Note: the PDK is modified. The flow below ran on IHP SG13G2 with a modified .lib file, in which the cells' delays, pin capacitances and power were randomly rescaled. The results are therefore not those of the original IHP SG13G2. The other PDK files (.lef, .gds, wire RC) are unchanged.

--- src/rtl/fir_pkg.sv ---
// fir_pkg: shared state type and arithmetic helpers for fir_direct_param.
// FIR_SATURATE_EN selects clamping instead of two's-complement wrap.
package fir_pkg;

    typedef enum logic [1:0] {
        IDLE,
        UPDATE,
        MAC,
        OUT
    } fir_state_e;

    localparam int RW = 128;

`ifdef FIR_SATURATE_EN
    localparam bit SAT_EN = 1'b1;
`else
    localparam bit SAT_EN = 1'b0;
`endif

    function automatic int acc_w(input int dw, input int cw, input int taps);
        return dw + cw + $clog2(taps);
    endfunction

    // Round half up, shift, then clamp to dw bits when saturation is built in.
    function automatic logic signed [RW-1:0] round_sat(
        input logic signed [RW-1:0] acc,
        input int                   shift,
        input int                   dw
    );
        logic signed [RW-1:0] one;
        logic signed [RW-1:0] r;
        logic signed [RW-1:0] hi;
        logic signed [RW-1:0] lo;
        one = 1;
        r   = acc;
        if (shift > 0) begin
            r = r + (one <<< (shift - 1));
        end
        r  = r >>> shift;
        hi = (one <<< (dw - 1)) - one;
        lo = -hi - one;
        if (SAT_EN) begin
            if (r > hi) begin
                r = hi;
            end else if (r < lo) begin
                r = lo;
            end
        end
        return r;
    endfunction

endpackage

--- src/rtl/fir_coef_bank.sv ---
// fir_coef_bank: TAPS x COEF_W coefficient registers, gated write port,
// combinational read at the MAC tap index.
module fir_coef_bank
    import fir_pkg::*;
#(
    parameter int TAPS   = 33,
    parameter int COEF_W = 16,
    parameter int ADDR_W = 6
) (
    input  logic                     clk_i,
    input  logic                     rst_ni,
    input  logic                     we_i,
    input  logic [ADDR_W-1:0]        waddr_i,
    input  logic signed [COEF_W-1:0] wdata_i,
    input  logic [ADDR_W-1:0]        raddr_i,
    output logic signed [COEF_W-1:0] rdata_o
);

    logic signed [COEF_W-1:0] coef_q [TAPS];
    logic                     wr_ok;

    assign wr_ok   = we_i & ({1'b0, waddr_i} < (ADDR_W + 1)'(TAPS));
    assign rdata_o = coef_q[raddr_i];

    always_ff @(posedge clk_i or negedge rst_ni) begin
        if (!rst_ni) begin
            coef_q <= '{default: '0};
        end else if (wr_ok) begin
            coef_q[waddr_i] <= wdata_i;
        end
    end

endmodule

--- src/rtl/fir_direct_param.sv ---
// fir_direct_param: time-multiplexed direct-form FIR, one MAC per tap.
// Build with FIR_SATURATE_EN to clamp the output instead of wrapping.
module fir_direct_param
    import fir_pkg::*;
#(
    parameter int TAPS      = 33,
    parameter int DATA_W    = 16,
    parameter int COEF_W    = 16,
    parameter int OUT_SHIFT = 15,
    parameter int ADDR_W    = 6
) (
    input  logic                     iClk_12M,
    input  logic                     iRsn,
    input  logic                     iCoeffiUpdateFlag,
    input  logic                     iCsnRam,
    input  logic                     iWrnRam,
    input  logic [ADDR_W-1:0]        iAddrRam,
    input  logic signed [COEF_W-1:0] iWrDtRam,
    input  logic                     iFirValid,
    output logic                     oFirReady,
    input  logic signed [DATA_W-1:0] iFirIn,
    output logic                     oFirValid,
    output logic signed [DATA_W-1:0] oFirOut,
    output logic                     oUpdBusy
);

    localparam int ACC_W = acc_w(DATA_W, COEF_W, TAPS);

    fir_state_e               state_q, state_d;
    logic [ADDR_W-1:0]        k_q, k_d;
    logic signed [ACC_W-1:0]  acc_q, acc_d;
    logic signed [DATA_W-1:0] out_q, out_d;
    logic                     valid_q, valid_d;
    logic signed [DATA_W-1:0] x_q [TAPS];

    logic                     accept;
    logic                     coef_we;
    logic signed [COEF_W-1:0] coef_k;
    logic signed [ACC_W-1:0]  prod;

    assign oFirReady = (state_q == IDLE) & ~iCoeffiUpdateFlag;
    assign accept    = iFirValid & oFirReady;
    assign oUpdBusy  = (state_q == UPDATE);
    assign coef_we   = (state_q == UPDATE) & ~iCsnRam & ~iWrnRam;
    assign oFirValid = valid_q;
    assign oFirOut   = out_q;

    // Operands are widened first so the product is exact in ACC_W bits.
    assign prod = ACC_W'(coef_k) * ACC_W'(x_q[k_q]);

    fir_coef_bank #(
        .TAPS   (TAPS),
        .COEF_W (COEF_W),
        .ADDR_W (ADDR_W)
    ) u_coef_bank (
        .clk_i   (iClk_12M),
        .rst_ni  (iRsn),
        .we_i    (coef_we),
        .waddr_i (iAddrRam),
        .wdata_i (iWrDtRam),
        .raddr_i (k_q),
        .rdata_o (coef_k)
    );

    always_comb begin
        state_d = state_q;
        k_d     = k_q;
        acc_d   = acc_q;
        out_d   = out_q;
        valid_d = 1'b0;
        unique case (state_q)
            IDLE: begin
                if (iCoeffiUpdateFlag) begin
                    state_d = UPDATE;
                end else if (accept) begin
                    state_d = MAC;
                    k_d     = '0;
                    acc_d   = '0;
                end
            end
            UPDATE: begin
                if (!iCoeffiUpdateFlag) begin
                    state_d = IDLE;
                end
            end
            MAC: begin
                acc_d = acc_q + prod;
                k_d   = k_q + ADDR_W'(1);
                if (k_q == ADDR_W'(TAPS - 1)) begin
                    state_d = OUT;
                end
            end
            OUT: begin
                out_d   = DATA_W'(round_sat(RW'(acc_q), OUT_SHIFT, DATA_W));
                valid_d = 1'b1;
                state_d = IDLE;
            end
            default: state_d = IDLE;
        endcase
    end

    always_ff @(posedge iClk_12M or negedge iRsn) begin
        if (!iRsn) begin
            state_q <= IDLE;
            k_q     <= '0;
            acc_q   <= '0;
            out_q   <= '0;
            valid_q <= 1'b0;
        end else begin
            state_q <= state_d;
            k_q     <= k_d;
            acc_q   <= acc_d;
            out_q   <= out_d;
            valid_q <= valid_d;
        end
    end

    // x_q[0] always holds the newest accepted sample.
    always_ff @(posedge iClk_12M or negedge iRsn) begin
        if (!iRsn) begin
            x_q <= '{default: '0};
        end else if (accept) begin
            x_q[0] <= iFirIn;
            for (int i = 1; i < TAPS; i++) begin
                x_q[i] <= x_q[i-1];
            end
        end
    end

endmodule

--- config.mk ---
export PLATFORM = ihp-sg13g2
export DESIGN_NAME = fir_direct_param
export DESIGN_NICKNAME = d
export VERILOG_FILES = /design/src/rtl/fir_pkg.sv /design/src/rtl/fir_coef_bank.sv /design/src/rtl/fir_direct_param.sv
export SDC_FILE = /design/constraint.sdc
export NUM_CORES = 2
export LEC_CHECK = 0
export BUFFER_PORTS_ARGS = -buffer_cell sg13g2_buf_2
export CAP_MARGIN = 20
export CORE_MARGIN = 20
export CORE_UTILIZATION = 55
export DETAILED_ROUTE_END_ITERATION = 12
export HOLD_SLACK_MARGIN = 0.05
export LIB_FILES = /design/modified/sg13g2_stdcell_typ_1p20V_25C.lib
export PLACE_DENSITY = 0.76
export SLEW_MARGIN = 20
export SYNTH_ARGS = -nofsm -noshare
export SYNTH_HDL_FRONTEND = slang
export SYNTH_SLANG_ARGS = --single-unit
--- constraint.sdc ---
create_clock -name iClk_12M -period 4.5 [get_ports iClk_12M]
set_input_delay 0.9 -clock iClk_12M [delete_from_list [all_inputs] [get_ports iClk_12M]]
set_output_delay 0.9 -clock iClk_12M [all_outputs]
set_load 0.005 [all_outputs]
--- ihp-sg13g2_excerpts/config.mk ---
# Some lines of ihp-sg13g2/config.mk
# The design's config.mk overrides what is set with ?=.
export DONT_USE_CELLS += \
sg13g2_lgcp_1 \
sg13g2_sighold \
sg13g2_slgcp_1 \
sg13g2_dfrbp_2
export CORE_MARGIN ?= 17.5
export PLACE_DENSITY ?= 0.65
export MIN_ROUTING_LAYER    ?= Metal2
export MAX_ROUTING_LAYER    ?= Metal5
--- ihp-sg13g2_excerpts/tech.lef ---
# Some lines of ihp-sg13g2/lef/sg13g2_tech.lef
LAYER Metal1
  TYPE ROUTING ;
  DIRECTION HORIZONTAL ;
  PITCH 0.42 ;
  WIDTH 0.16 ;
END Metal1
LAYER Metal2
  TYPE ROUTING ;
  DIRECTION VERTICAL ;
  PITCH 0.48 ;
  WIDTH 0.20 ;
END Metal2
LAYER Metal3
  TYPE ROUTING ;
  DIRECTION HORIZONTAL ;
  PITCH 0.42 ;
  WIDTH 0.20 ;
END Metal3
LAYER Metal4
  TYPE ROUTING ;
  DIRECTION VERTICAL ;
  PITCH 0.48 ;
  WIDTH 0.20 ;
END Metal4
LAYER Metal5
  TYPE ROUTING ;
  DIRECTION HORIZONTAL ;
  PITCH 0.42 ;
  WIDTH 0.20 ;
END Metal5
# Some lines of ihp-sg13g2/lef/sg13g2_stdcell.lef
SITE CoreSite
  CLASS CORE ;
  SIZE 0.48 BY 3.78 ;
END CoreSite
--- ihp-sg13g2_excerpts/setRC.tcl ---
# Some lines of ihp-sg13g2/setRC.tcl
# kohm/um and pF/um, for estimates until the routed wires are extracted.
set_layer_rc -layer Metal2 -resistance 2.53519E-03 -capacitance 1.69121E-04
set_layer_rc -layer Metal3 -resistance 1.54329E-03 -capacitance 1.82832E-04
set_layer_rc -layer Metal4 -resistance 6.31424E-04 -capacitance 1.66454E-04
set_layer_rc -layer Metal5 -resistance 6.84051E-04 -capacitance 8.57431E-05
set_wire_rc -signal -resistance 2.07259E-03 -capacitance 1.73072E-04
set_wire_rc -clock -resistance 2.48603E-03 -capacitance 1.44812E-04
--- ihp-sg13g2_excerpts/modified/cells.lib ---
/* modified .lib (not the original values) */
/* Excerpt of the modified library that the flow read. Cells: for some kinds of gate, the type with
   the most total area after synthesis. Some cells of the worst setup path after layout are
   included. Delay tables are given for some arcs of that path, cut to the rows and columns near its
   slews and loads. Of an arc's conditions, only those that set its delay on the path are kept.
   Further tables are examples, with their first few index points only. Other cells, attributes and
   tables are omitted. */
/* /design/modified/sg13g2_stdcell_typ_1p20V_25C.lib (modified) */
library (sg13g2_stdcell_typ_1p20V_25C) {
  delay_model : table_lookup;
  capacitive_load_unit (1,pf);
  leakage_power_unit : "1pW";
  time_unit : "1ns";
  voltage_unit : "1V";
  nom_voltage : 1.2;
  power_lut_template (POWER_7x7ds1) {
    variable_1 : input_transition_time;
    variable_2 : total_output_net_capacitance;
  }
  lu_table_template (TIMING_DELAY_7x7ds1) {
    variable_1 : input_net_transition;
    variable_2 : total_output_net_capacitance;
  }
  power_lut_template (passive_POWER_7x1ds1) {
    variable_1 : input_transition_time;
  }
  cell (sg13g2_a21oi_1) {
    area : 9.072;
    cell_leakage_power : 228.954;
    pin (Y) {
      direction : "output";
      function : "!((A1*A2)+B1)";
    }
    pin (A1) {
      direction : "input";
      capacitance : 0.00313448;
      rise_capacitance : 0.00310536;
      fall_capacitance : 0.0031636;
    }
    pin (A2) {
      direction : "input";
      capacitance : 0.00317147;
      rise_capacitance : 0.00321965;
      fall_capacitance : 0.00312329;
    }
    pin (B1) {
      direction : "input";
      capacitance : 0.00299342;
      rise_capacitance : 0.00306675;
      fall_capacitance : 0.0029201;
    }
  }
  cell (sg13g2_a22oi_1) {
    area : 10.8486;
    pin (Y) {
      direction : "output";
      function : "!((A1*A2)+(B1*B2))";
      timing () {
        related_pin : "A1";
        timing_sense : negative_unate;
        timing_type : combinational;
        when : "(A2 * B1)";
        cell_fall (TIMING_DELAY_7x7ds1) {
          index_1 ("0.0966, 0.174");
          index_2 ("0.001, 0.0234, 0.039");
          values ( \
            "0.0699993, 0.167172, 0.226602", \
            "0.0887494, 0.201589, 0.264011" \
          );
        }
      }
    }
    pin (A1) {
      direction : "input";
      capacitance : 0.00322775;
      rise_capacitance : 0.00320379;
      fall_capacitance : 0.00325172;
    }
    pin (A2) {
      direction : "input";
      capacitance : 0.00321952;
      rise_capacitance : 0.00327294;
      fall_capacitance : 0.0031661;
    }
    pin (B1) {
      direction : "input";
      capacitance : 0.00315938;
      rise_capacitance : 0.00330205;
      fall_capacitance : 0.00301673;
    }
    pin (B2) {
      direction : "input";
      capacitance : 0.00313601;
      rise_capacitance : 0.00320194;
      fall_capacitance : 0.00307008;
    }
  }
  cell (sg13g2_and2_1) {
    area : 9.072;
    cell_leakage_power : 145.867;
    pin (X) {
      direction : "output";
      function : "(A*B)";
      timing () {
        related_pin : "A";
        timing_sense : positive_unate;
        timing_type : combinational;
        cell_rise (TIMING_DELAY_7x7ds1) {
          index_1 ("0.0186, 0.0966");
          index_2 ("0.001, 0.0234, 0.039");
          values ( \
            "0.0490601, 0.0999607, 0.132301", \
            "0.0728805, 0.124501, 0.156785" \
          );
        }
      }
    }
    pin (A) {
      direction : "input";
      capacitance : 0.00259341;
      rise_capacitance : 0.00259526;
      fall_capacitance : 0.00259155;
    }
    pin (B) {
      direction : "input";
      capacitance : 0.00258684;
      rise_capacitance : 0.00264129;
      fall_capacitance : 0.00253239;
    }
  }
  cell (sg13g2_buf_1) {
    area : 7.2576;
    cell_leakage_power : 230.563;
    pin (X) {
      direction : "output";
      function : "A";
    }
    pin (A) {
      direction : "input";
      capacitance : 0.00276134;
      rise_capacitance : 0.00279713;
      fall_capacitance : 0.00272554;
    }
  }
  cell (sg13g2_buf_2) {
    area : 9.072;
    pin (X) {
      direction : "output";
      function : "A";
      timing () {
        related_pin : "A";
        timing_sense : positive_unate;
        timing_type : combinational;
        cell_rise (TIMING_DELAY_7x7ds1) {
          index_1 ("0.0186, 0.0966, 0.174");
          index_2 ("0.001, 0.0468");
          values ( \
            "0.0504615, 0.113582", \
            "0.0841576, 0.148251", \
            "0.10596, 0.171386" \
          );
        }
      }
    }
    pin (A) {
      direction : "input";
      capacitance : 0.0031955;
      rise_capacitance : 0.00324886;
      fall_capacitance : 0.00314213;
    }
  }
  cell (sg13g2_dfrbpq_1) {
    area : 48.9888;
    cell_leakage_power : 1021.03;
    pin (Q) {
      direction : "output";
      function : "IQ";
    }
    pin (CLK) {
      direction : "input";
      capacitance : 0.00329592;
      rise_capacitance : 0.00353353;
      fall_capacitance : 0.00301871;
      internal_power () {
        rise_power (passive_POWER_7x1ds1) {
          index_1 ("0.0186, 0.0966, 0.174");
          values ( \
            "0.00607574, 0.00586328, 0.00587779" \
          );
        }
      }
    }
    pin (D) {
      direction : "input";
      capacitance : 0.00168935;
      rise_capacitance : 0.00167734;
      fall_capacitance : 0.00170137;
    }
    pin (RESET_B) {
      direction : "input";
      capacitance : 0.00605313;
      rise_capacitance : 0.00606494;
      fall_capacitance : 0.00604327;
    }
    ff (IQ,IQN) {
      clear : "RESET_B'";
      clocked_on : "CLK";
      next_state : "D";
    }
  }
  cell (sg13g2_dfrbpq_2) {
    area : 50.8032;
    pin (Q) {
      direction : "output";
      function : "IQ";
      timing () {
        related_pin : "CLK";
        timing_sense : non_unate;
        timing_type : rising_edge;
        cell_fall (TIMING_DELAY_7x7ds1) {
          index_1 ("0.0186, 0.0966");
          index_2 ("0.0468, 0.078");
          values ( \
            "0.222294, 0.256301", \
            "0.258674, 0.292718" \
          );
        }
      }
    }
    pin (CLK) {
      direction : "input";
      capacitance : 0.00330708;
      rise_capacitance : 0.00354509;
      fall_capacitance : 0.00302939;
    }
    pin (D) {
      direction : "input";
      capacitance : 0.0016937;
      rise_capacitance : 0.00168186;
      fall_capacitance : 0.00170556;
    }
    pin (RESET_B) {
      direction : "input";
      capacitance : 0.00610556;
      rise_capacitance : 0.00611789;
      fall_capacitance : 0.00609529;
    }
    ff (IQ,IQN) {
      clear : "RESET_B'";
      clocked_on : "CLK";
      next_state : "D";
    }
  }
  cell (sg13g2_inv_1) {
    area : 5.4432;
    cell_leakage_power : 100.805;
    pin (Y) {
      direction : "output";
      function : "!(A)";
      timing () {
        related_pin : "A";
        timing_sense : negative_unate;
        timing_type : combinational;
        cell_rise (TIMING_DELAY_7x7ds1) {
          index_1 ("0.0186, 0.0966");
          index_2 ("0.001, 0.0234");
          values ( \
            "0.0213873, 0.0882928", \
            "0.0414267, 0.132474" \
          );
        }
      }
    }
    pin (A) {
      direction : "input";
      capacitance : 0.00364166;
      rise_capacitance : 0.00370738;
      fall_capacitance : 0.00357595;
    }
  }
  cell (sg13g2_mux2_1) {
    area : 18.144;
    cell_leakage_power : 406.459;
    pin (X) {
      direction : "output";
      function : "(!S*A0)+(S*A1)";
      internal_power () {
        related_pin : "S";
        rise_power (POWER_7x7ds1) {
          index_1 ("0.0186, 0.0966");
          index_2 ("0.001, 0.0234");
          values ( \
            "0.00481069, 0.00501241", \
            "0.00476228, 0.00495377" \
          );
        }
      }
    }
    pin (A0) {
      direction : "input";
      capacitance : 0.00394838;
      rise_capacitance : 0.00400867;
      fall_capacitance : 0.00388807;
    }
    pin (A1) {
      direction : "input";
      capacitance : 0.00409615;
      rise_capacitance : 0.0041562;
      fall_capacitance : 0.00403609;
    }
    pin (S) {
      direction : "input";
      capacitance : 0.00717144;
      rise_capacitance : 0.00723716;
      fall_capacitance : 0.00710572;
    }
  }
  cell (sg13g2_mux4_1) {
    area : 38.1024;
    pin (X) {
      direction : "output";
      function : "(A0*(!S0*!S1))+(A1*(S0*!S1))+(A2*(!S0*S1))+(A3*(S0*S1))";
      timing () {
        related_pin : "S0";
        timing_sense : negative_unate;
        timing_type : combinational;
        when : "(A2 * !A3 * S1)";
        cell_rise (TIMING_DELAY_7x7ds1) {
          index_1 ("0.0186, 0.0966, 0.174");
          index_2 ("0.0234, 0.039");
          values ( \
            "0.169225, 0.198997", \
            "0.194059, 0.223663", \
            "0.21039, 0.240168" \
          );
        }
      }
    }
    pin (A0) {
      direction : "input";
      capacitance : 0.00395101;
      rise_capacitance : 0.00401275;
      fall_capacitance : 0.00388927;
    }
    pin (A1) {
      direction : "input";
      capacitance : 0.00391883;
      rise_capacitance : 0.00397678;
      fall_capacitance : 0.00386089;
    }
    pin (A2) {
      direction : "input";
      capacitance : 0.00394909;
      rise_capacitance : 0.00400838;
      fall_capacitance : 0.00388981;
    }
    pin (A3) {
      direction : "input";
      capacitance : 0.00403679;
      rise_capacitance : 0.00409441;
      fall_capacitance : 0.00397915;
    }
    pin (S0) {
      direction : "input";
      capacitance : 0.0117133;
      rise_capacitance : 0.0139595;
      fall_capacitance : 0.009467;
    }
    pin (S1) {
      direction : "input";
      capacitance : 0.00712563;
      rise_capacitance : 0.00720409;
      fall_capacitance : 0.00704718;
    }
  }
  cell (sg13g2_nand2_1) {
    area : 7.2576;
    cell_leakage_power : 166.553;
    pin (Y) {
      direction : "output";
      function : "!(A*B)";
    }
    pin (A) {
      direction : "input";
      capacitance : 0.00354969;
      rise_capacitance : 0.003601;
      fall_capacitance : 0.00349839;
    }
    pin (B) {
      direction : "input";
      capacitance : 0.00366309;
      rise_capacitance : 0.00380812;
      fall_capacitance : 0.00351805;
    }
  }
  cell (sg13g2_nand2_2) {
    area : 10.8864;
    pin (Y) {
      direction : "output";
      function : "!(A*B)";
      timing () {
        related_pin : "B";
        timing_sense : negative_unate;
        timing_type : combinational;
        cell_fall (TIMING_DELAY_7x7ds1) {
          index_1 ("0.0186, 0.0966, 0.174");
          index_2 ("0.001, 0.0468");
          values ( \
            "0.0368938, 0.146504", \
            "0.063091, 0.187168", \
            "0.0777989, 0.221873" \
          );
        }
      }
    }
    pin (A) {
      direction : "input";
      capacitance : 0.00687769;
      rise_capacitance : 0.00699159;
      fall_capacitance : 0.00676381;
    }
    pin (B) {
      direction : "input";
      capacitance : 0.00702715;
      rise_capacitance : 0.00732134;
      fall_capacitance : 0.00673296;
    }
  }
  cell (sg13g2_nor2_1) {
    area : 7.2576;
    cell_leakage_power : 172.481;
    pin (Y) {
      direction : "output";
      function : "!(A+B)";
    }
    pin (A) {
      direction : "input";
      capacitance : 0.00383126;
      rise_capacitance : 0.00379535;
      fall_capacitance : 0.00386717;
    }
    pin (B) {
      direction : "input";
      capacitance : 0.00367802;
      rise_capacitance : 0.00377089;
      fall_capacitance : 0.00358513;
    }
  }
  cell (sg13g2_nor3_2) {
    area : 16.3296;
    pin (Y) {
      direction : "output";
      function : "!(A+B+C)";
      timing () {
        related_pin : "B";
        timing_sense : negative_unate;
        timing_type : combinational;
        cell_rise (TIMING_DELAY_7x7ds1) {
          index_1 ("0.0186, 0.0966");
          index_2 ("0.001, 0.0468");
          values ( \
            "0.0711673, 0.296335", \
            "0.098168, 0.328337" \
          );
        }
      }
    }
    pin (A) {
      direction : "input";
      capacitance : 0.00725721;
      rise_capacitance : 0.00717433;
      fall_capacitance : 0.00734009;
    }
    pin (B) {
      direction : "input";
      capacitance : 0.00724727;
      rise_capacitance : 0.00724519;
      fall_capacitance : 0.00724933;
    }
    pin (C) {
      direction : "input";
      capacitance : 0.00702053;
      rise_capacitance : 0.00723637;
      fall_capacitance : 0.00680468;
    }
  }
  cell (sg13g2_o21ai_1) {
    area : 9.072;
    cell_leakage_power : 196.292;
    pin (Y) {
      direction : "output";
      function : "!((A1+A2)*B1)";
      timing () {
        related_pin : "A2";
        timing_sense : negative_unate;
        timing_type : combinational;
        cell_rise (TIMING_DELAY_7x7ds1) {
          index_1 ("0.0186, 0.0966, 0.174");
          index_2 ("0.001, 0.0234");
          values ( \
            "0.043278, 0.160109", \
            "0.0650441, 0.186474", \
            "0.0803211, 0.212228" \
          );
        }
      }
    }
    pin (A1) {
      direction : "input";
      capacitance : 0.00451788;
      rise_capacitance : 0.004642;
      fall_capacitance : 0.00439375;
    }
    pin (A2) {
      direction : "input";
      capacitance : 0.0044764;
      rise_capacitance : 0.0047269;
      fall_capacitance : 0.0042259;
    }
    pin (B1) {
      direction : "input";
      capacitance : 0.0043009;
      rise_capacitance : 0.00442149;
      fall_capacitance : 0.00418032;
    }
  }
  cell (sg13g2_or3_1) {
    area : 12.7008;
    cell_leakage_power : 163.377;
    pin (X) {
      direction : "output";
      function : "(A+B+C)";
    }
    pin (A) {
      direction : "input";
      capacitance : 0.00370975;
      rise_capacitance : 0.00372488;
      fall_capacitance : 0.00369463;
    }
    pin (B) {
      direction : "input";
      capacitance : 0.00361451;
      rise_capacitance : 0.00366706;
      fall_capacitance : 0.00356196;
    }
    pin (C) {
      direction : "input";
      capacitance : 0.0034364;
      rise_capacitance : 0.00357413;
      fall_capacitance : 0.0032987;
    }
  }
  cell (sg13g2_or3_2) {
    area : 14.5152;
    pin (X) {
      direction : "output";
      function : "(A+B+C)";
      timing () {
        related_pin : "A";
        timing_sense : positive_unate;
        timing_type : combinational;
        cell_fall (TIMING_DELAY_7x7ds1) {
          index_1 ("0.0186, 0.0966");
          index_2 ("0.001, 0.0468, 0.078");
          values ( \
            "0.113633, 0.175321, 0.203146", \
            "0.13218, 0.19427, 0.222094" \
          );
        }
      }
    }
    pin (A) {
      direction : "input";
      capacitance : 0.00369754;
      rise_capacitance : 0.00370939;
      fall_capacitance : 0.00368567;
    }
    pin (B) {
      direction : "input";
      capacitance : 0.0036058;
      rise_capacitance : 0.00365555;
      fall_capacitance : 0.00355605;
    }
    pin (C) {
      direction : "input";
      capacitance : 0.0034273;
      rise_capacitance : 0.00356785;
      fall_capacitance : 0.00328674;
    }
  }
  cell (sg13g2_xnor2_1) {
    area : 14.5152;
    cell_leakage_power : 307.732;
    pin (Y) {
      direction : "output";
      function : "!(A^B)";
      timing () {
        related_pin : "B";
        timing_sense : positive_unate;
        timing_type : combinational;
        when : "A";
        cell_fall (TIMING_DELAY_7x7ds1) {
          index_1 ("0.0186, 0.0966, 0.174");
          index_2 ("0.001, 0.0234, 0.039");
          values ( \
            "0.0510773, 0.115865, 0.161037", \
            "0.0738102, 0.140311, 0.185639", \
            "0.0885711, 0.155893, 0.201205" \
          );
        }
      }
      internal_power () {
        related_pin : "B";
        rise_power (POWER_7x7ds1) {
          index_1 ("0.0186, 0.0966, 0.174");
          index_2 ("0.001, 0.0234");
          values ( \
            "0.00493189, 0.00491139", \
            "0.00472283, 0.00482057", \
            "0.00472629, 0.00482922" \
          );
        }
      }
    }
    pin (A) {
      direction : "input";
      capacitance : 0.0059591;
      rise_capacitance : 0.00599428;
      fall_capacitance : 0.00592392;
    }
    pin (B) {
      direction : "input";
      capacitance : 0.00539361;
      rise_capacitance : 0.00541619;
      fall_capacitance : 0.00537103;
    }
  }
}
(results with the modified .lib)
# Use of the excerpt's cells after synthesis
[synth_cell_usage] cell_type="dfrbpq_1" n=1112 area_um2=54475.5
[synth_cell_usage] cell_type="mux2_1" n=1239 area_um2=22480.4
[synth_cell_usage] cell_type="mux4_1" n=195 area_um2=7430.0
[synth_cell_usage] cell_type="xnor2_1" n=417 area_um2=6052.8
[synth_cell_usage] cell_type="nand2_1" n=568 area_um2=4122.3
[synth_cell_usage] cell_type="o21ai_1" n=393 area_um2=3565.3
[synth_cell_usage] cell_type="buf_1" n=394 area_um2=2859.5
[synth_cell_usage] cell_type="nor2_1" n=319 area_um2=2315.2
[synth_cell_usage] cell_type="a21oi_1" n=246 area_um2=2231.7
[synth_cell_usage] cell_type="a22oi_1" n=99 area_um2=1074.0
[synth_cell_usage] cell_type="and2_1" n=92 area_um2=834.6
[synth_cell_usage] cell_type="buf_2" n=91 area_um2=825.6
[synth_cell_usage] cell_type="or3_1" n=46 area_um2=584.2
[synth_cell_usage] cell_type="inv_1" n=76 area_um2=413.7
[synth_cell_usage] cell_type="nor3_2" n=8 area_um2=130.6
[synth_cell_usage] cell_type="nand2_2" n=6 area_um2=65.3
[synth_cell_usage] cell_type="types not in the excerpt (26)" n=1060 area_um2=13858.4
[synth_cell_usage] cell_type="total" n=6361 area_um2=123319.2

# Cell delays on the worst setup path of the routed design
# With extracted wires. A load is pins plus wire; the timer also models wire resistance, so a delay can differ from the table's value at that load.
[layout_launch] kind="register to register" launch_clock_arrival_ns=0.3952
[layout_path_arcs] cell_type="dfrbpq_2" pins="CLK->Q" edges="rise->fall" wire_delay_in_ns=0.0000 in_slew_ns=0.0230 fanout=2 output_load_pF=0.0484 cell_delay_ns=0.2254 out_arrival_ns=0.6206
[layout_path_arcs] cell_type="buf_16" pins="A->X" edges="fall->fall" wire_delay_in_ns=0.0010 in_slew_ns=0.0806 fanout=8 output_load_pF=0.1408 cell_delay_ns=0.1012 out_arrival_ns=0.7228
[layout_path_arcs] cell_type="buf_8" pins="A->X" edges="fall->fall" wire_delay_in_ns=0.0090 in_slew_ns=0.0432 fanout=8 output_load_pF=0.1148 cell_delay_ns=0.0999 out_arrival_ns=0.8317
[layout_path_arcs] cell_type="mux4_1" pins="S0->X" edges="fall->rise" wire_delay_in_ns=0.0012 in_slew_ns=0.0539 fanout=1 output_load_pF=0.0270 cell_delay_ns=0.1869 out_arrival_ns=1.0199
[layout_path_arcs] cell_type="nand2_2" pins="B->Y" edges="rise->fall" wire_delay_in_ns=0.0009 in_slew_ns=0.0817 fanout=1 output_load_pF=0.0114 cell_delay_ns=0.0857 out_arrival_ns=1.1064
[layout_path_arcs] cell_type="a221oi_1" pins="B1->Y" edges="fall->rise" wire_delay_in_ns=0.0003 in_slew_ns=0.0615 fanout=1 output_load_pF=0.0136 cell_delay_ns=0.2061 out_arrival_ns=1.3128
[layout_path_arcs] cell_type="a221oi_1" pins="C1->Y" edges="rise->fall" wire_delay_in_ns=0.0003 in_slew_ns=0.2109 fanout=2 output_load_pF=0.0168 cell_delay_ns=0.1290 out_arrival_ns=1.4421
[layout_path_arcs] cell_type="buf_1" pins="A->X" edges="fall->fall" wire_delay_in_ns=0.0002 in_slew_ns=0.1286 fanout=1 output_load_pF=0.0087 cell_delay_ns=0.1020 out_arrival_ns=1.5443
[layout_path_arcs] cell_type="or3_2" pins="A->X" edges="fall->fall" wire_delay_in_ns=0.0001 in_slew_ns=0.0348 fanout=2 output_load_pF=0.0346 cell_delay_ns=0.1618 out_arrival_ns=1.7063
[layout_path_arcs] cell_type="buf_1" pins="A->X" edges="fall->fall" wire_delay_in_ns=0.0013 in_slew_ns=0.0634 fanout=2 output_load_pF=0.0145 cell_delay_ns=0.0947 out_arrival_ns=1.8023
[layout_path_arcs] cell_type="buf_8" pins="A->X" edges="fall->fall" wire_delay_in_ns=0.0001 in_slew_ns=0.0485 fanout=7 output_load_pF=0.0696 cell_delay_ns=0.0909 out_arrival_ns=1.8933
[layout_path_arcs] cell_type="nor2_2" pins="B->Y" edges="fall->rise" wire_delay_in_ns=0.0002 in_slew_ns=0.0369 fanout=2 output_load_pF=0.0110 cell_delay_ns=0.0745 out_arrival_ns=1.9681
[layout_path_arcs] cell_type="(+24 left out)"
[layout_path_arcs] cell_type="or4_1" pins="A->X" edges="fall->fall" wire_delay_in_ns=0.0000 in_slew_ns=0.0453 fanout=4 output_load_pF=0.0282 cell_delay_ns=0.2001 out_arrival_ns=4.9368
[layout_path_arcs] cell_type="o21ai_1" pins="A1->Y" edges="fall->rise" wire_delay_in_ns=0.0012 in_slew_ns=0.0805 fanout=3 output_load_pF=0.0195 cell_delay_ns=0.1637 out_arrival_ns=5.1018
[layout_path_arcs] cell_type="a21oi_2" pins="A2->Y" edges="rise->fall" wire_delay_in_ns=0.0002 in_slew_ns=0.1631 fanout=2 output_load_pF=0.0092 cell_delay_ns=0.0969 out_arrival_ns=5.1989
[layout_path_arcs] cell_type="o21ai_1" pins="A1->Y" edges="fall->rise" wire_delay_in_ns=0.0001 in_slew_ns=0.0558 fanout=3 output_load_pF=0.0155 cell_delay_ns=0.1355 out_arrival_ns=5.3345
[layout_path_arcs] cell_type="a22oi_1" pins="A1->Y" edges="rise->fall" wire_delay_in_ns=0.0002 in_slew_ns=0.1359 fanout=1 output_load_pF=0.0087 cell_delay_ns=0.1158 out_arrival_ns=5.4505
[layout_path_arcs] cell_type="nor3_2" pins="B->Y" edges="fall->rise" wire_delay_in_ns=0.0001 in_slew_ns=0.0832 fanout=1 output_load_pF=0.0043 cell_delay_ns=0.1099 out_arrival_ns=5.5605
[layout_path_arcs] cell_type="buf_2" pins="A->X" edges="rise->rise" wire_delay_in_ns=0.0000 in_slew_ns=0.0788 fanout=4 output_load_pF=0.0242 cell_delay_ns=0.1085 out_arrival_ns=5.6690
[layout_path_arcs] cell_type="a21oi_2" pins="B1->Y" edges="rise->fall" wire_delay_in_ns=0.0007 in_slew_ns=0.0543 fanout=1 output_load_pF=0.0061 cell_delay_ns=0.0333 out_arrival_ns=5.7031
[layout_path_arcs] cell_type="o21ai_1" pins="A2->Y" edges="fall->rise" wire_delay_in_ns=0.0001 in_slew_ns=0.0400 fanout=1 output_load_pF=0.0058 cell_delay_ns=0.0746 out_arrival_ns=5.7778
[layout_path_arcs] cell_type="nand4_1" pins="A->Y" edges="rise->fall" wire_delay_in_ns=0.0000 in_slew_ns=0.0689 fanout=1 output_load_pF=0.0078 cell_delay_ns=0.1424 out_arrival_ns=5.9202
[layout_path_arcs] cell_type="xnor2_1" pins="B->Y" edges="fall->fall" wire_delay_in_ns=0.0001 in_slew_ns=0.1344 fanout=1 output_load_pF=0.0054 cell_delay_ns=0.0941 out_arrival_ns=6.0144
[layout_path_arcs] cell_type="o21ai_1" pins="A2->Y" edges="fall->rise" wire_delay_in_ns=0.0000 in_slew_ns=0.0387 fanout=1 output_load_pF=0.0027 cell_delay_ns=0.0579 out_arrival_ns=6.0724
[layout_capture] t_arrival_ns=6.0724 t_required_ns=4.7786 path_slack_ns=-1.2937

(results with the modified .lib)
==> key figures <==
Place
  – RD Place Congestion: 0.535
  – Placed insts: 8,749
  – HPWL after DPL: 219,000 um
  – Number of port buffers: 62

Clocking
  – Num CTS Buffers: 189
  – Max Buffers Root-to-Sink: 4
  – CTS tree: done
  – Hold Buf Count CTS: 0
  – Clock latency on the worst-skew pair: 0.41 ns
  – Root Driver: buf_16
  – Clock-pin slew on the worst setup and hold paths: 0.02 ns
  – TritonCTS Sinks: 1,112
  – H-tree lvl count: 5

Critical path
  – Max incr delay on CP: 0.25 ns
  – Crit path DAT: 6.07 ns
  – Startpoint types: register
  – Crit path max-delay family: compound AO/OA/AOI/OAI gates
  – Crit-path max FO: 8
  – Crit path top cell by count: o21ai_1
  – CP Capture Type: register
  – WP data required: 4.78 ns
  – CP max stage cell: a221oi_1
  – CP Class: register to register
  – Buf/Inv on CP: 13

Run status
  – Status: finished with violations
  – Failing checks: max-fanout violations, negative setup slack

Floorplan
  – Core Footprint: 222,000 um2
  – Cell row count: 124
  – Tap Cells: 0
  – Initial Util: 0.556
  – Top Ports: 63
  – Die height: 514 um
  – DIE AREA: 264,000 um2
  – Die X: 514 um

STA
  – Post-layout min period: 5.79 ns
  – Fin worst setup slack: -1.29 ns
  – Layout Skew: 0.0221 ns
  – Slew HR: 0.664
  – Pins over their fanout limit: 1
  – Final Max Tran Viols: 0
  – Final setup fails: 10
  – Unrepaired setup endpoints after global routing: yes
  – Max Freq: 173 MHz
  – Period utilization: 1.29
  – Final hold viol count: 0
  – Slew at the pin closest to its max-slew limit: 0.843 ns

Power and ir drop
  – Clock power frac: 0.468
  – Switch share: 0.290
  – Power per cell area: 107 nW/um2
  – Leakage: 10,000 nW
  – Logic pwr share: 0.073
  – Sequential Power Share: 0.459
  – NetSw: 4.71 mW
  – VDD IR max: 3.11 mV
  – Internal: 11.5 mW

Final layout
  – Final core utilization: 0.685
  – Share of cells above drive strength 1: 0.0942
  – Non-Filler Instances: 9,088
  – Fillers: 9,180
  – NumNets Final: 9,120
  – Area delta synth->final: 23.2%
  – ANT cells: 0

Route
  – Pre-antenna DRT Iters: 5
  – Final ANT Viol Nets: 0
  – Post-DR wirelength/cell: 35.4 um
  – WL final: 322,000 um
  – Via count: 63,600
  – Initial DRC Count: 5,558
  – DRC Markers: 0
  – Vias per cell: 7.00

Logic synthesis
  – Simple-Gate Fraction of Synth Area: 0.108
  – Syn avg cell area: 19.4 um2
  – Top_reg_cell synth: dfrbpq_1
  – Seq/Total Area, Yosys: 0.442
  – Main combinational cell family by area after synthesis: multiplexers
  – Synth Cell Area: 123,000 um2
  – Post-Syn Instances: 6,361
  – Mux cell area share after synthesis: 0.243
  – Yosys cell types: 42
  – Synth Register Bits: 1,112
  – XOR/XNOR share of the synthesized area: 0.0617
  – Synth warn: 1
  – Synthesized-area fraction occupied by ao, oa, aoi and oai cells: 0.0834
  – Mapped Nets: 6,405

Job
  – Max-Cap Viols: 0

GRT
  – Gr usage total: 0.152
  – Vias in the first global route: 60,800
  – Largest net degree at the start of global routing: 17
  – Total gr overflow: 0
  – Initial antenna violation count: 0
  – Global-route wire length before repair: 475,000 um

Worst hold path
  – Worst hold-check path type: register to register
cells in the mapped netlist, types with 11 or more instances:
cell type     n  area, um2
mux2_1     1239      22500
dfrbpq_1   1112      54500
nand2_1     568       4120
xnor2_1     417       6050
buf_1       394       2860
o21ai_1     393       3570
nor2_1      319       2320
a21oi_1     246       2230
mux4_1      195       7430
nand3_1     124       1120
a221oi_1    122       1770
a21o_1      118       1500
xor2_1      107       1550
a22oi_1      99       1070
and2_1       92        835
buf_2        91        826
nand2b_1     90        816
buf_8        87       2050
inv_1        76        414
nor3_1       73        662
buf_4        69       1000
nand4_1      57        621
or2_1        46        417
or3_1        46        584
nor2b_1      39        354
and3_1       36        457
nand3b_1     16        203
nor4_1       13        142
nor2_2       12        131
buf_16       11        499
power by group through the flow:
| stage | clock network, mW | registers (mW) | logic, mW |
|---|---|---|---|
| detailed placement | 0 | 7.51 | 1.15 |
| CTS | 7.44 | 7.46 | 1.17 |
| floorplan | 0 | 7.47 | 0.754 |
| global placement | 0 | 7.51 | 1.10 |
| finish | 7.61 | 7.46 | 1.19 |
| global route | 7.88 | 7.46 | 1.31 |
layout make-up:
type / count / area [um2] / area share
clock buffers: 202 / 9160 / 0.0603
clock inverters: 1 / 7.26 / 0.0000478
inverters: 81 / 455 / 0.00300
multi-input cells: 4516 / 61500 / 0.405
flip-flops and latches: 1112 / 54500 / 0.359
repair buffers: 3176 / 26300 / 0.173
worst min-delay path, stage by stage, from the launching register on:
cell and delay, ns:
dfrbpq_1 0.17, nand2_1 0.04, o21ai_1 0.03
path summary, 6_finish.rpt:
kind                             from                 endpoint  slack (ns)  cells after the start
setup / recovery               k_q[0]                acc_q[30]       -1.29                     47
hold / removal             oFirOut[3]               oFirOut[3]        0.27                      2
setup reg to reg               k_q[0]                acc_q[30]       -1.29                     47
hold reg to reg            oFirOut[3]               oFirOut[3]        0.27                      2
max in group asynchronous        iRsn  u_coef_bank.coef_q[325]        2.29                      7
min in group asynchronous        iRsn                 x_q[526]        0.89                      2
what timing repair did:
| item | CTS | global route |
|---|---|---|
| setup buffers | 109 | 36 |
| resized for setup | 106 | 52 |
| setup endpoints to repair | 11 | 14 |
| pin swaps | 111 | 78 |
| gates cloned | 0 | 0 |
routing by layer:
metal | vias to the layer above | routed length, um | global-route usage
Metal5 | - | 786 | 0.000229
Metal3 | 4044 | 126000 | 0.212
Metal2 | 30400 | 161000 | 0.391
Metal1 | 29100 | - | -
Metal4 | 97 | 34500 | 0.0228
cell usage in the layout (no fill, tap or decap), types with 16 or more instances in the layout:
cell type  synthesis  layout
mux4_1           195     195
a21oi_1          246     227
nand4_1           57      57
buf_2             91     342
or2_1             46      46
xnor2_1          417     417
nor3_2             8      18
dfrbpq_1        1112    1108
buf_4             69      73
nor2_2            12      21
a21oi_2            7      26
nand2_2            6      24
nor2b_1           39      39
nor2_1           319     310
and3_1            36      36
mux2_1          1239    1238
or3_1             46      45
and2_1            92      91
nand2_1          568     550
a21o_1           118     113
a221oi_1         122     122
inv_1             76      75
nand2b_1          90      90
nor3_1            73      63
buf_8             87     103
nand3_1          124     124
nand3b_1          16      16
a22oi_1           99      99
buf_1            394    2646
buf_16            11     214
xor2_1           107     107
o21ai_1          393     393
flip-flops by register name (all words and copies together) (netlist names):
register            count
acc_q                  31
k_q                     6
oFirOut                16
oFirValid               1
state_q                 2
u_coef_bank.coef_q    528
x_q                   528
cell families (layout without fill, tap and decap cells):
group           after synthesis  count (layout)
simple gates               1570            1570
mux                        1434            1434
buf+inv                     733            3460
flops                      1112            1112
xor+xnor                    524             524
compound gates              988             988
through the flow:
stage	setup TNS [ns]	setup slack, ns	hold slack (ns)	instance area (um2)	power (mW)
6_report	-8.22	-1.29	0.274	152000	16.3
5_1_grt	-11.17	-1.62	0.288	152000	16.7
4_1_cts	-5.75	-1.03	0.277	151000	16.1
3_3_place_gp	-7.80	-1.44	0.267	141000	8.61
3_5_place_dp	-9.14	-1.56	0.270	141000	8.66
2_1_floorplan	-0.240	-0.240	0.259	123000	8.23
Power figures use the tool's default switching activity.
